===== config.mk =====
export PLATFORM = asap7
export DESIGN_NAME = color_symbol_reader_flat
export DESIGN_NICKNAME = d
export VERILOG_FILES = /design/src/rtl/color_symbol_reader_if.sv /design/src/rtl/color_symbol_reader.sv /design/src/flat_wrapper.sv
export SDC_FILE = /design/constraint.sdc
export NUM_CORES = 1
export LEC_CHECK = 0
export ABC_AREA = 1
export BUFFER_PORTS_ARGS = -buffer_cell BUFx2_ASAP7_75t_R
export CORE_MARGIN = 1.2
export CORE_UTILIZATION = 45
export CORNER = BC
export DETAILED_ROUTE_END_ITERATION = 8
export PLACE_DENSITY = 0.68
export SYNTH_ARGS = -nofsm -noshare
export SYNTH_HDL_FRONTEND = slang
export SYNTH_SLANG_ARGS = --single-unit

===== constraint.sdc =====
# times in ps, capacitances in fF
create_clock -name clk -period 220 [get_ports clk]
set_input_delay 44 -clock clk [delete_from_list [all_inputs] [get_ports clk]]
set_output_delay 44 -clock clk [all_outputs]
set_load 5 [all_outputs]

===== src/rtl/color_symbol_reader_if.sv =====
// Bundle between the symbol reader and its neighbours: request/clear from the game logic,
// start/result with the TCS3200 detector, and the packed symbol word going back out.
interface color_symbol_reader_if #(
  parameter int SYMBOLS = 4
);
  logic                   readRequest;
  logic                   clearWord;
  logic                   detectionComplete;
  logic [1:0]             color;
  logic                   startDetection;
  logic                   busy;
  logic                   symbolValid;
  logic [1:0]             symbol;
  logic [2*SYMBOLS-1:0]   word;
  logic [3:0]             symbolCount;
  logic                   wordValid;
  logic                   error;
  logic [1:0]             errorCode;

  modport master (
    input  readRequest, clearWord, detectionComplete, color,
    output startDetection, busy, symbolValid, symbol, word, symbolCount,
           wordValid, error, errorCode
  );

  modport slave (
    output readRequest, clearWord, detectionComplete, color,
    input  startDetection, busy, symbolValid, symbol, word, symbolCount,
           wordValid, error, errorCode
  );
endinterface


===== src/rtl/color_symbol_reader.sv =====
// Confirms CONFIRM identical detector readings per symbol and packs symbols into a word.
// All outputs registered one cycle behind the FSM state; no backpressure, requests while busy are dropped.
module color_symbol_reader #(
  parameter int          SYMBOLS    = 4,
  parameter int          CONFIRM    = 3,
  parameter int          MAX_TRIES  = 8,
  parameter int          GAP_CYCLES = 256,
  parameter logic [23:0] TIMEOUT    = 24'd4000000
) (
  input  logic                 clk,
  input  logic                 reset,
  color_symbol_reader_if.master bus
);

  typedef enum logic [2:0] {IDLE, START, WAIT_DONE, GAP, ACCEPT, ERROR} state_t;

  state_t               state, stateNext;
  logic [3:0]           tryCount, matchCount, tryNext, matchNext;
  logic [1:0]           lastColor, errKind;
  logic [23:0]          timer;
  logic [15:0]          gapCnt;

  logic                 startDetection, busy, symbolValid, wordValid, error;
  logic [1:0]           symbol, errorCode;
  logic [2*SYMBOLS-1:0] word;
  logic [3:0]           symbolCount;

  assign bus.startDetection = startDetection;
  assign bus.busy           = busy;
  assign bus.symbolValid    = symbolValid;
  assign bus.symbol         = symbol;
  assign bus.word           = word;
  assign bus.symbolCount    = symbolCount;
  assign bus.wordValid      = wordValid;
  assign bus.error          = error;
  assign bus.errorCode      = errorCode;

  always_ff @(posedge clk or negedge reset) begin
    if (!reset) state <= IDLE;
    else        state <= stateNext;
  end

  always_comb begin
    stateNext = state;
    tryNext   = tryCount + 4'd1;
    matchNext = (matchCount == 4'd0 || bus.color == lastColor) ? matchCount + 4'd1 : 4'd1;
    case (state)
      IDLE:      if (bus.readRequest) stateNext = START;
      START:     stateNext = WAIT_DONE;
      WAIT_DONE: begin
        // A result on the timeout cycle still counts as a reading.
        if (bus.detectionComplete) begin
          if (matchNext == 4'(CONFIRM))       stateNext = ACCEPT;
          else if (tryNext == 4'(MAX_TRIES))  stateNext = ERROR;
          else                                stateNext = GAP;
        end else if (timer == TIMEOUT - 24'd1) begin
          stateNext = ERROR;
        end
      end
      GAP:       if (gapCnt == 16'(GAP_CYCLES - 1)) stateNext = START;
      ACCEPT:    stateNext = IDLE;
      ERROR:     stateNext = IDLE;
      default:   stateNext = IDLE;
    endcase
  end

  always_ff @(posedge clk or negedge reset) begin
    if (!reset) begin
      tryCount       <= 4'd0;
      matchCount     <= 4'd0;
      lastColor      <= 2'd0;
      errKind        <= 2'd0;
      timer          <= 24'd0;
      gapCnt         <= 16'd0;
      startDetection <= 1'b0;
      busy           <= 1'b0;
      symbolValid    <= 1'b0;
      error          <= 1'b0;
      symbol         <= 2'd0;
      errorCode      <= 2'd0;
    end else begin
      startDetection <= (state == START);
      busy           <= (state != IDLE);
      symbolValid    <= (state == ACCEPT);
      error          <= (state == ERROR);
      gapCnt         <= 16'd0;
      case (state)
        IDLE: begin
          tryCount   <= 4'd0;
          matchCount <= 4'd0;
          if (bus.readRequest) errorCode <= 2'd0;
        end
        START:     timer <= 24'd0;
        WAIT_DONE: begin
          timer <= timer + 24'd1;
          if (bus.detectionComplete) begin
            tryCount   <= tryNext;
            matchCount <= matchNext;
            lastColor  <= bus.color;
          end
          if (stateNext == ERROR) errKind <= bus.detectionComplete ? 2'b10 : 2'b01;
        end
        GAP:       gapCnt <= gapCnt + 16'd1;
        ACCEPT:    symbol <= lastColor;
        ERROR:     errorCode <= errKind;
        default:   ;
      endcase
    end
  end

  // clearWord overrides the shift but still lets an accepting symbol land in the fresh word.
  always_ff @(posedge clk or negedge reset) begin
    if (!reset) begin
      word        <= '0;
      symbolCount <= 4'd0;
      wordValid   <= 1'b0;
    end else begin
      wordValid <= 1'b0;
      if (bus.clearWord) begin
        if (state == ACCEPT) begin
          word        <= {{(2*SYMBOLS-2){1'b0}}, lastColor};
          symbolCount <= 4'd1;
        end else begin
          word        <= '0;
          symbolCount <= 4'd0;
        end
      end else if (state == ACCEPT) begin
        word <= {word[2*SYMBOLS-3:0], lastColor};
        if (symbolCount == 4'(SYMBOLS - 1)) begin
          symbolCount <= 4'd0;
          wordValid   <= 1'b1;
        end else begin
          symbolCount <= symbolCount + 4'd1;
        end
      end
    end
  end

endmodule


===== src/flat_wrapper.sv =====
// flat-port wrapper written by rule: the top's interface ports become plain ports
module color_symbol_reader_flat 
#(
  parameter int          SYMBOLS    = 4,
  parameter int          CONFIRM    = 3,
  parameter int          MAX_TRIES  = 8,
  parameter int          GAP_CYCLES = 256,
  parameter logic [23:0] TIMEOUT    = 24'd4000000
)
  (clk, reset, bus_readRequest, bus_clearWord, bus_detectionComplete, bus_color, bus_startDetection, bus_busy, bus_symbolValid, bus_symbol, bus_word, bus_symbolCount, bus_wordValid, bus_error, bus_errorCode);
  color_symbol_reader_if #(.SYMBOLS(SYMBOLS)) bus_i ();
  input  logic clk;
  input  logic reset;
  input wire logic [$bits(bus_i.readRequest)-1:0] bus_readRequest;
  input wire logic [$bits(bus_i.clearWord)-1:0] bus_clearWord;
  input wire logic [$bits(bus_i.detectionComplete)-1:0] bus_detectionComplete;
  input wire logic [$bits(bus_i.color)-1:0] bus_color;
  output wire logic [$bits(bus_i.startDetection)-1:0] bus_startDetection;
  output wire logic [$bits(bus_i.busy)-1:0] bus_busy;
  output wire logic [$bits(bus_i.symbolValid)-1:0] bus_symbolValid;
  output wire logic [$bits(bus_i.symbol)-1:0] bus_symbol;
  output wire logic [$bits(bus_i.word)-1:0] bus_word;
  output wire logic [$bits(bus_i.symbolCount)-1:0] bus_symbolCount;
  output wire logic [$bits(bus_i.wordValid)-1:0] bus_wordValid;
  output wire logic [$bits(bus_i.error)-1:0] bus_error;
  output wire logic [$bits(bus_i.errorCode)-1:0] bus_errorCode;
  assign bus_i.readRequest = bus_readRequest;
  assign bus_i.clearWord = bus_clearWord;
  assign bus_i.detectionComplete = bus_detectionComplete;
  assign bus_i.color = bus_color;
  assign bus_startDetection = bus_i.startDetection;
  assign bus_busy = bus_i.busy;
  assign bus_symbolValid = bus_i.symbolValid;
  assign bus_symbol = bus_i.symbol;
  assign bus_word = bus_i.word;
  assign bus_symbolCount = bus_i.symbolCount;
  assign bus_wordValid = bus_i.wordValid;
  assign bus_error = bus_i.error;
  assign bus_errorCode = bus_i.errorCode;
  color_symbol_reader #(.SYMBOLS(SYMBOLS), .CONFIRM(CONFIRM), .MAX_TRIES(MAX_TRIES), .GAP_CYCLES(GAP_CYCLES), .TIMEOUT(TIMEOUT)) u_core (.clk(clk), .reset(reset), .bus(bus_i));
endmodule

==> results of run 1 <==
synthesized netlist by cell type:
library cell	n	area share
OA211x2	1	0.0019
BUFx4f	2	0.0038
AND4x1	7	0.012
AND3x2	1	0.0017
NAND2x1	41	0.058
INVx2	2	0.0019
NOR2x2	7	0.017
DFFASRHQNx1	76	0.47
AO21x1	20	0.028
NAND3x1	3	0.0078
OA22x2	1	0.0024
BUFx3	2	0.0028
XOR2x2	7	0.018
XNOR2x2	2	0.0052
OR5x1	1	0.0019
NOR3x1	3	0.0078
AOI21x1	17	0.032
OR4x1	4	0.0066
OAI22x1	1	0.0024
TIEHIx1	1	0.00071
BUFx2	6	0.0071
OR2x2	2	0.0028
NOR2x1	46	0.065
NAND2x2	8	0.019
AO32x1	11	0.021
AND3x4	1	0.0033
AOI211x1	1	0.0028
INVx1	85	0.060
AND2x2	16	0.023
OR3x1	1	0.0014
AND3x1	35	0.050
OA21x2	8	0.013
AND5x1	1	0.0019
AO22x1	7	0.015
AOI22x1	5	0.012
AND2x4	1	0.0024
OAI21x1	12	0.023
area by class of cell:
cell class | instances | share of cell area
tie | 76 | 0.04657
inverter | 87 | 0.05372
multi-input combinational | 271 | 0.3950
clock buffer | 12 | 0.02104
tap | 84 | 0.03431
clock inverter | 4 | 0.005106
timing repair buffer | 37 | 0.04065
sequential | 76 | 0.4036
kinds of logic (layout without fill, tap and decap cells):
group / Yosys count / count (layout)
compound gates: 84 / 84
other cells: 1 / 76
flops: 76 / 76
xor+xnor: 9 / 9
buf+inv: 97 / 140
simple gates: 178 / 178
per-layer routing:
layer	global-route usage	vias up	share of wire
M7	0	-	0
M6	0	0	0
M5	0.01769	0	0.027
M4	0.02358	25	0.070
M3	0.1268	167	0.49
M2	0.1593	2305	0.42
M1	-	1584	-
metrics by stage:
| step | total power (uW) | hold WS, ps |
|---|---|---|
| 3_3_place_gp | 1057 | 38.50 |
| 5_1_grt | 1476 | 10.59 |
| 6_report | 1422 | 3.692 |
| 2_1_floorplan | 963.3 | 27.10 |
| 3_5_place_dp | 1061 | 39.40 |
| 4_1_cts | 1432 | 15.03 |
power groups by stage:
stage / combinational [uW] / clock [uW] / sequential, uW
finish: 547 / 372 / 503
detailed placement: 548 / 0 / 513
global placement: 546 / 0 / 511
global route: 575 / 394 / 507
floorplan: 450 / 0 / 514
CTS: 550 / 380 / 503
worst paths after layout:
path                                          startpoint                                     to  slack, ps  cells past startpoint
min in group clk                           bus_clearWord  u_core.bus.symbolCount[2]$_DFFE_PN0P_         20                      3
max in group asynchronous                          reset           u_core.timer[20]$_DFFE_PN0P_        159                      2
min                                                reset             u_core.gapCnt[1]$_DFF_PN0_          4                      2
max                          u_core.timer[1]$_DFFE_PN0P_           u_core.timer[17]$_DFFE_PN0P_         13                      8
min reg2reg                u_core.errKind[0]$_DFFE_PN0P_          u_core.errKind[0]$_DFFE_PN0P_         40                      1
max reg2reg                  u_core.timer[1]$_DFFE_PN0P_           u_core.timer[17]$_DFFE_PN0P_         13                      8
registers in the layout (all words and copies together) (netlist names):
| signal | count |
|---|---|
| u_core.tryCount | 4 |
| u_core.gapCnt | 16 |
| u_core.matchCount | 4 |
| u_core.bus.symbolValid | 1 |
| u_core.state | 3 |
| u_core.bus.error | 1 |
| u_core.bus.errorCode | 2 |
| u_core.bus.startDetection | 1 |
| u_core.errKind | 2 |
| u_core.bus.busy | 1 |
| u_core.lastColor | 2 |
| u_core.timer | 24 |
| u_core.bus.word | 8 |
| u_core.bus.symbol | 2 |
| u_core.bus.symbolCount | 4 |
| u_core.bus.wordValid | 1 |
==> summary.md, run 1 <==
| Metric | Value |
|---|---|
| CP max-delay cell | `DFFASRHQNx1` |
| Setup crit end kind | `flop` |
| Via density | `6.308` |
| Mean post-synth cell area | `0.1387 sq um` |
| Share of cells above drive strength 1 | `0.1954` |
| Top delay family on crit path | `simple AND/OR/NAND/NOR gates` |
| Post-Place Cells | `631` |
| Worst Path Class, Setup | `flop to flop` |
| XOR/XNOR share of the synthesized area | `0.02338` |
| Num Clock Sinks | `76` |
| Setup tns final | `0 ps` |
| Clock skew | `3.478 ps` |
| TritonRoute pass-1 iters | `4` |
| Setup bufs post-CTS | `0` |
| CP cell instances | `NOR2x2 -> NAND2x2 -> NOR2x2 -> AND3x2 -> NAND2x2 -> NOR2x2 -> AND2x4 -> AOI21x1` |
| WL final | `1004 microns` |
| # setup viols final | `0` |
| Max-cap violation count | `0` |
| Final WS setup | `13.06 ps` |
| Critical Path Most Common Cell | `NOR2x2` |
| Place WS | `16.05 ps` |
| Clk root buf | `BUFx4` |
| Pint | `824.1 uW` |
| Initial DRC count | `100` |
| Register area | `28.81 sq um` |
| Footprint of the multi-input gates | `28.20 sq um` |
| Chip height | `14.11 microns` |
| Crit Path Max Fanout | `7` |
| TritonCTS clock tree | `built` |
| Pleak | `0.03248 uW` |
| Fin crit share | `0.9407` |
| Comb pwr share | `0.385` |
| Port bufs | `27` |
| CP Buf/Inv Count | `0` |
| Global-route wire length before repair | `1735 microns` |
| Sw Ratio | `0.4203` |
| Slew headroom | `0.4698` |
| Post-Layout Inst Area | `71.38 sq um` |
| Clk Latency, worst-skew pair | `48 ps` |
| Largest net degree at the start of global routing | `77` |
| Status | `finished, final reports clean` |
| Setup repair after global routing missed its margin | `false` |
| Final Hold Fails | `0` |
| Final nets | `565` |
| Vias | `4081` |
| Synth Register Bits | `76` |
| Max Root-Sink Buffers | `2` |
| Post-synthesis adder-cell area fraction | `0` |
| Final cell count without fillers | `647` |
| Main combinational cell family by area after synthesis | `simple AND/OR/NAND/NOR gates` |
| Commonest non-fill, non-tap cell in the layout | `INVx1` |
| Cell Area, Synth | `61.73 sq um` |
| Peak Freq | `4.832 GHz` |
| Max IR drop VDD | `7.533 mV` |
| I/O Pins | `28` |
| Syn Inst Count | `445` |
| Slew @ Worst Pin | `169.7 ps` |
| Htree depth | `3` |
| Fill count | `718` |
| Clock power share | `0.262` |
| Total GRT Usage | `0.06656` |
| Die W | `14.11 microns` |
| Final core utilization | `0.5397` |
| Compound-gate portion of the synthesized area | `0.1533` |
| Post-place instance area | `69.52 sq um` |
| Layout area overhead | `15.63%` |
| Die ar. | `199.1 sq um` |
| Power Dens Cells | `19920 nW/um^2` |
| Fin. max-slew vios | `0` |
| Hold-fix buffers at CTS | `0` |
| CP max stage delay | `54 ps` |
| Unique masters post-synth | `37` |
| Worst-path clk slew | `18 ps` |
| Most frequent cells in the layout | `85 x INVx1, 76 x DFFASRHQNx1, 76 x TIEHIx1` |
| Yosys warns | `1` |
| Grt total ovfl | `0` |
| Hold WC Path Type | `input pin to asynchronous set/reset pin` |
| Post-DP HPWL | `760.5 microns` |
| Post-layout min period | `206.9 ps` |
| Remaining antenna violation count after routing | `0` |
| Sw power | `597.6 uW` |
| Worst Path Required | `255 ps` |
| Initial core utilization | `0.4667` |
| Wl on M2 | `417 microns` |
| Row count | `42` |
| Simple-gate area share of the yosys netlist | `0.2801` |
| GPL Wtd Cong | `0.5508` |
| DR DRC count | `0` |
| Number of global-route vias before repair | `3806` |
| M4 WL | `70 microns` |
| TritonCTS Buffers | `9` |
| Sequential power share | `0.353` |
| Core area | `132.3 sq um` |
| Sequential fraction of the synthesis area | `0.4667` |
| Ant. Diodes | `0` |
| WL M3 | `488 microns` |
| Startpoint type of the worst setup path | `flop` |
| WP data arrival | `242 ps` |
| Avg WL per Cell | `1.552 microns` |
| CTS resizes | `0` |
Note: power is estimated with default switching activity, not from simulation.
==> run 2, diff against run 1 <==
Settings changed: CORE_ASPECT_RATIO set to 1.2, CORE_UTILIZATION 45 to 41, PLACE_DENSITY 0.68 to 0.64.
==> run 2 against run 1 <==
Against the previous run:
- sequential power up 1%
- hold slack better by 4.8 ps
- non-clock buffer count up 5
- clock power about the same
- routed wire length up 5.1%
- flip-flop and latch count unchanged
- first-iteration DRC count up 22%
- critical path depth unchanged
- die area up 8.2%
- combinational power up 2%
- sequential share of layout area down 0.46 points
- power up 1.1%
- largest power group unchanged
==> summary.md, run 2 (synthesis gave the netlist of run 1 again) <==
| Metric | Value |
|---|---|
| Status | `finished, final reports clean` |
| Largest net degree at the start of global routing | `31` |
| Total GRT Usage | `0.06381` |
| Row count | `49` |
| Layout area overhead | `16.98%` |
| Post-layout min period | `210.8 ps` |
| Commonest non-fill, non-tap cell in the layout | `INVx1` |
| Hold WC Path Type | `input pin to asynchronous set/reset pin` |
| Regs by FF count | `u_core.timer (24), u_core.gapCnt (16), u_core.bus.word (8)` |
| Pleak | `0.03291 uW` |
| WP data arrival | `244 ps` |
| Pint | `833.2 uW` |
| Hold-fix buffers at CTS | `0` |
| Fin crit share | `0.9581` |
| DR DRC count | `0` |
| Number of global-route vias before repair | `3891` |
| Htree depth | `3` |
| Final nets | `570` |
| Clock skew | `3.351 ps` |
| Comb pwr share | `0.388` |
| Die W | `13.60 microns` |
| Peak Freq | `4.744 GHz` |
| Worst-path clk slew | `19 ps` |
| Max Root-Sink Buffers | `2` |
| Max IR drop VDD | `8.105 mV` |
| Sequential power share | `0.354` |
| Port bufs | `27` |
| Remaining antenna violation count after routing | `0` |
| Ant. Diodes | `0` |
| Crit path launch | `u_core.timer[0]$_DFFE_PN0P_` |
| Max-cap violation count | `0` |
| Global-route wire length before repair | `1785 microns` |
| Fin. max-slew vios | `0` |
| Vias | `4072` |
| Wl on M2 | `415 microns` |
| Final WS setup | `9.227 ps` |
| Core area | `147.2 sq um` |
| I/O Pins | `28` |
| Initial core utilization | `0.4195` |
| Top reg by flops | `u_core.timer` |
| Grt total ovfl | `0` |
| Share of cells above drive strength 1 | `0.2025` |
| WL M3 | `541 microns` |
| Sw Ratio | `0.4204` |
| Via density | `6.114` |
| Most frequent cells in the layout | `85 x INVx1, 76 x DFFASRHQNx1, 76 x TIEHIx1` |
| Slew @ Worst Pin | `102.5 ps` |
| Setup tns final | `0 ps` |
| TritonRoute pass-1 iters | `3` |
| Final Hold Fails | `0` |
| Setup repair after global routing missed its margin | `false` |
| Max reg flops | `24` |
| Clk Latency, worst-skew pair | `48 ps` |
| CTS resizes | `0` |
| Num Clock Sinks | `76` |
| WL final | `1055 microns` |
| Chip height | `15.84 microns` |
| Worst Path Class, Setup | `flop to flop` |
| Setup bufs post-CTS | `0` |
| Crit Path Max Fanout | `7` |
| Place WS | `9.944 ps` |
| Sw power | `604.4 uW` |
| # setup viols final | `0` |
| Post-DP HPWL | `816.2 microns` |
| Clock power share | `0.259` |
| Die ar. | `215.5 sq um` |
| GPL Wtd Cong | `0.5326` |
| Avg WL per Cell | `1.584 microns` |
| Slew headroom | `0.6797` |
| TritonCTS clock tree | `built` |
| Clk root buf | `BUFx4` |
| M4 WL | `67 microns` |
| Startpoint type of the worst setup path | `flop` |
| Initial DRC count | `122` |
| Worst r2r src | `u_core.timer[0]$_DFFE_PN0P_` |
| TritonCTS Buffers | `9` |
| Worst Path Required | `253 ps` |
| Setup crit end kind | `flop` |
| Power Dens Cells | `19910 nW/um^2` |
[run 2: changes by cell type in the layout (fill, tap and decap cells not counted), sizes merged]
cell / before / now
BUF: 49 / 54
[run 2: final timing paths]
kind | endpoint | slack (ps) | depth (start not counted)
max in group asynchronous | u_core.tryCount[2]$_DFFE_PN0P_ | 143 | 2
worst max-delay path | u_core.timer[17]$_DFFE_PN0P_ | 9 | 8
min in group clk | u_core.bus.symbolCount[1]$_DFFE_PN0P_ | 21 | 3
worst max register to register | u_core.timer[17]$_DFFE_PN0P_ | 9 | 8
worst min-delay path | u_core.timer[13]$_DFFE_PN0P_ | 9 | 1
worst min register to register | u_core.errKind[0]$_DFFE_PN0P_ | 39 | 1
[run 2: final cells by class]
cell class | count | area (sq um)
fillers | 777 | 74.96
flip-flops and latches | 76 | 28.81
multi-input cells | 271 | 28.20
inverters | 87 | 3.835
repair buffers | 42 | 3.339
tie cells | 76 | 3.324
well taps | 98 | 2.858
clock buffers | 12 | 1.502
clock inverters | 4 | 0.3499
[run 2: per-layer routing]
layer	vias to the layer above	GRT usage	part of all wire
M1	1594	-	-
M2	2307	0.1428	0.39
M3	147	0.1313	0.51
M4	24	0.01594	0.064
M5	0	0.02126	0.029
M6	0	0	0
M7	-	0	0
[run 2: power groups by stage]
stage	combinational [uW]	clock [uW]	sequential, uW
2_1_floorplan	450	0	514
5_1_grt	587	394	513
3_3_place_gp	545	0	518
3_5_place_dp	548	0	520
4_1_cts	550	379	510
6_report	557	372	509
[run 2: critical path, stage by stage, from the launching register on]
cell         delay, ps
DFFASRHQNx1         55
NOR2x2              21
NAND2x2             17
NOR2x2              15
AND3x2              20
NAND2x2             15
NOR2x2              22
AND2x4              22
AOI21x1              8
[run 2: metrics by stage]
| step | hold WS [ps] | std cells | utilization | power, uW | area, sq um |
|---|---|---|---|---|---|
| floorplan | 27.10 | 520 | - | 963.3 | 65.01 |
| global placement | 38.23 | 648 | 0.4769 | 1063 | 70.19 |
| detailed placement | 38.71 | 648 | 0.4769 | 1068 | 70.19 |
| CTS | 9.925 | 664 | 0.4895 | 1439 | 72.04 |
| global route | 7.816 | 666 | 0.4907 | 1494 | 72.21 |
| finish | 8.541 | 666 | 0.4907 | 1438 | 72.21 |
==> run 3, diff against run 2 <==
Settings changed: CTS_BUF_LIST set to BUFx4_ASAP7_75t_R BUFx8_ASAP7_75t_R, CTS_CLUSTER_DIAMETER set to 5, MAX_ROUTING_LAYER set to M5.
==> run 3 against run 2 <==
Against the previous run:
- sequential share of layout area increased by 0.25 points
- non-clock buffer count decreased by 1
- core utilization decreased by 0.31 points
- critical path type unchanged
==> summary.md, run 3 (synthesis gave the netlist of run 1 again) <==
| Metric | Value |
|---|---|
| Slew headroom | `0.6555` |
| R2R cell count | `8` |
| Max reg flops | `24` |
| Commonest non-fill, non-tap cell in the layout | `INVx1` |
| Share of cells above drive strength 1 | `0.2011` |
| Setup repair after global routing missed its margin | `false` |
| Sw Ratio | `0.4402` |
| Port bufs | `27` |
| Worst Path Class, Setup | `flop to flop` |
| Comb pwr share | `0.404` |
| Clk root buf | `BUFx4` |
| Grt total ovfl | `0` |
| Initial core utilization | `0.4195` |
| Footprint of the multi-input gates | `28.20 sq um` |
| Ant. Diodes | `0` |
| Worst r2r src | `u_core.timer[1]$_DFFE_PN0P_` |
| Top reg by flops | `u_core.timer` |
| Die W | `13.60 microns` |
| Clock skew | `3.230 ps` |
| Fill count | `778` |
| Fin crit share | `0.9450` |
| I/O Pins | `28` |
| Avg WL per Cell | `1.568 microns` |
| Clk Latency, worst-skew pair | `48 ps` |
| Reg-to-reg critical path endpoint | `u_core.timer[17]$_DFFE_PN0P_` |
| Fin. max-slew vios | `0` |
| Worst reg-to-reg setup slack | `12 ps` |
| Max Root-Sink Buffers | `2` |
| Layout area overhead | `16.25%` |
| Worst Path Required | `254 ps` |
| Register area | `28.81 sq um` |
| Regs by FF count | `u_core.timer (24), u_core.gapCnt (16), u_core.bus.word (8)` |
| Setup crit end kind | `flop` |
| Remaining antenna violation count after routing | `0` |
| Post-DP HPWL | `795.4 microns` |
| Total GRT Usage | `0.08111` |
| Startpoint type of the worst setup path | `flop` |
| Final cell count without fillers | `665` |
| Htree depth | `3` |
| Via density | `6.080` |
| Clock power share | `0.230` |
| GPL Wtd Cong | `0.5872` |
| DR DRC count | `0` |
| Post-Place Cells | `648` |
| TritonCTS clock tree | `built` |
| TritonCTS Buffers | `9` |
| WP data arrival | `241 ps` |
| Number of global-route vias before repair | `3786` |
| Vias | `4043` |
| Post-layout min period | `207.9 ps` |
| Row count | `49` |
| Max-cap violation count | `0` |
| Setup tns final | `0 ps` |
| Pleak | `0.03245 uW` |
| Core area | `147.2 sq um` |
| Pint | `770.9 uW` |
| CTS resizes | `0` |
| Sequential power share | `0.366` |
| WL final | `1043 microns` |
| Die ar. | `215.5 sq um` |
| Status | `finished, final reports clean` |
| Largest net degree at the start of global routing | `31` |
| Global-route wire length before repair | `1738 microns` |
| Crit path launch | `u_core.timer[1]$_DFFE_PN0P_` |
| Power Dens Cells | `19190 nW/um^2` |
| Worst-path clk slew | `19 ps` |
| Chip height | `15.84 microns` |
| # setup viols final | `0` |
| Final Hold Fails | `0` |
| Initial DRC count | `102` |
| Max IR drop VDD | `6.750 mV` |
| Crit Path Max Fanout | `7` |
| Sw power | `606.2 uW` |
| Most frequent cells in the layout | `85 x INVx1, 76 x DFFASRHQNx1, 76 x TIEHIx1` |
| Final nets | `569` |
| Hold WC Path Type | `input pin to asynchronous set/reset pin` |
| TritonRoute pass-1 iters | `3` |
| Peak Freq | `4.810 GHz` |
| Slew @ Worst Pin | `110.2 ps` |
| Num Clock Sinks | `76` |
[run 3: cell types whose count changed in the layout (fill, tap and decap cells not counted)]
cell,previous run,this run
INVx3,2,0
INVx4,0,1
BUFx3,14,13
INVx2,2,5
BUFx4,9,10
BUFx8,2,0
BUFx12,1,0
[run 3: final cells by class]
class,instances,area share
sequential,76,0.4015
multi-input combinational,271,0.3929
inverter,87,0.05343
tie,76,0.04632
timing repair buffer,41,0.04531
tap,98,0.03982
clock buffer,10,0.01422
clock inverter,6,0.006501
[run 3: what timing repair did]
action	CTS	global route
setup endpoints to repair	0	2
endpoints found under the hold margin	0	0
hold buffers	0	0
setup buffers	0	1
[run 3: metrics by stage]
stage | cell area [sq um] | hold WS (ps) | worst slack [ps] | utilization | total power [uW]
after global routing | 71.76 | 7.966 | 4.898 | 0.4876 | 1431
after floorplan | 65.01 | 27.10 | 21.17 | - | 963.3
after detailed placement | 70.19 | 38.30 | 9.748 | 0.4769 | 1065
final | 71.76 | 7.463 | 12.09 | 0.4876 | 1377
after CTS | 71.68 | 9.253 | 6.110 | 0.4870 | 1381
after global placement | 70.19 | 38.11 | 12.87 | 0.4769 | 1063
[run 3: worst max-delay path: stages, from the launching register on]
cell and delay (ps):
DFFASRHQNx1 54, NOR2x2 18, NAND2x2 16, NOR2x2 15
AND3x2 20, NAND2x2 15, NOR2x2 22, AND2x4 22
AOI21x1 8
[run 3: worst max-delay path by stage]
stage and end:
6_report u_core.timer[17]$_DFFE_PN0P_, 3_3_place_gp u_core.timer[17]$_DFFE_PN0P_, 3_5_place_dp u_core.timer[17]$_DFFE_PN0P_, 5_1_grt u_core.timer[19]$_DFFE_PN0P_, 4_1_cts u_core.timer[17]$_DFFE_PN0P_, 2_1_floorplan u_core.timer[17]$_DFFE_PN0P_
[run 3: per-layer routing]
layer,wire length [microns],up-vias,global-route usage
M1,-,1592,-
M2,423,2285,0.1436
M3,524,138,0.1241
M4,69,28,0.01894
M5,26,0,0.01762
M6,0,0,-
M7,0,-,-
[run 3: power by group through the flow]
stage / logic, uW / clock network [uW] / registers (uW)
6_report: 556 / 317 / 504
5_1_grt: 584 / 339 / 508
4_1_cts: 551 / 323 / 506
3_5_place_dp: 549 / 0 / 517
3_3_place_gp: 547 / 0 / 516
2_1_floorplan: 450 / 0 / 514
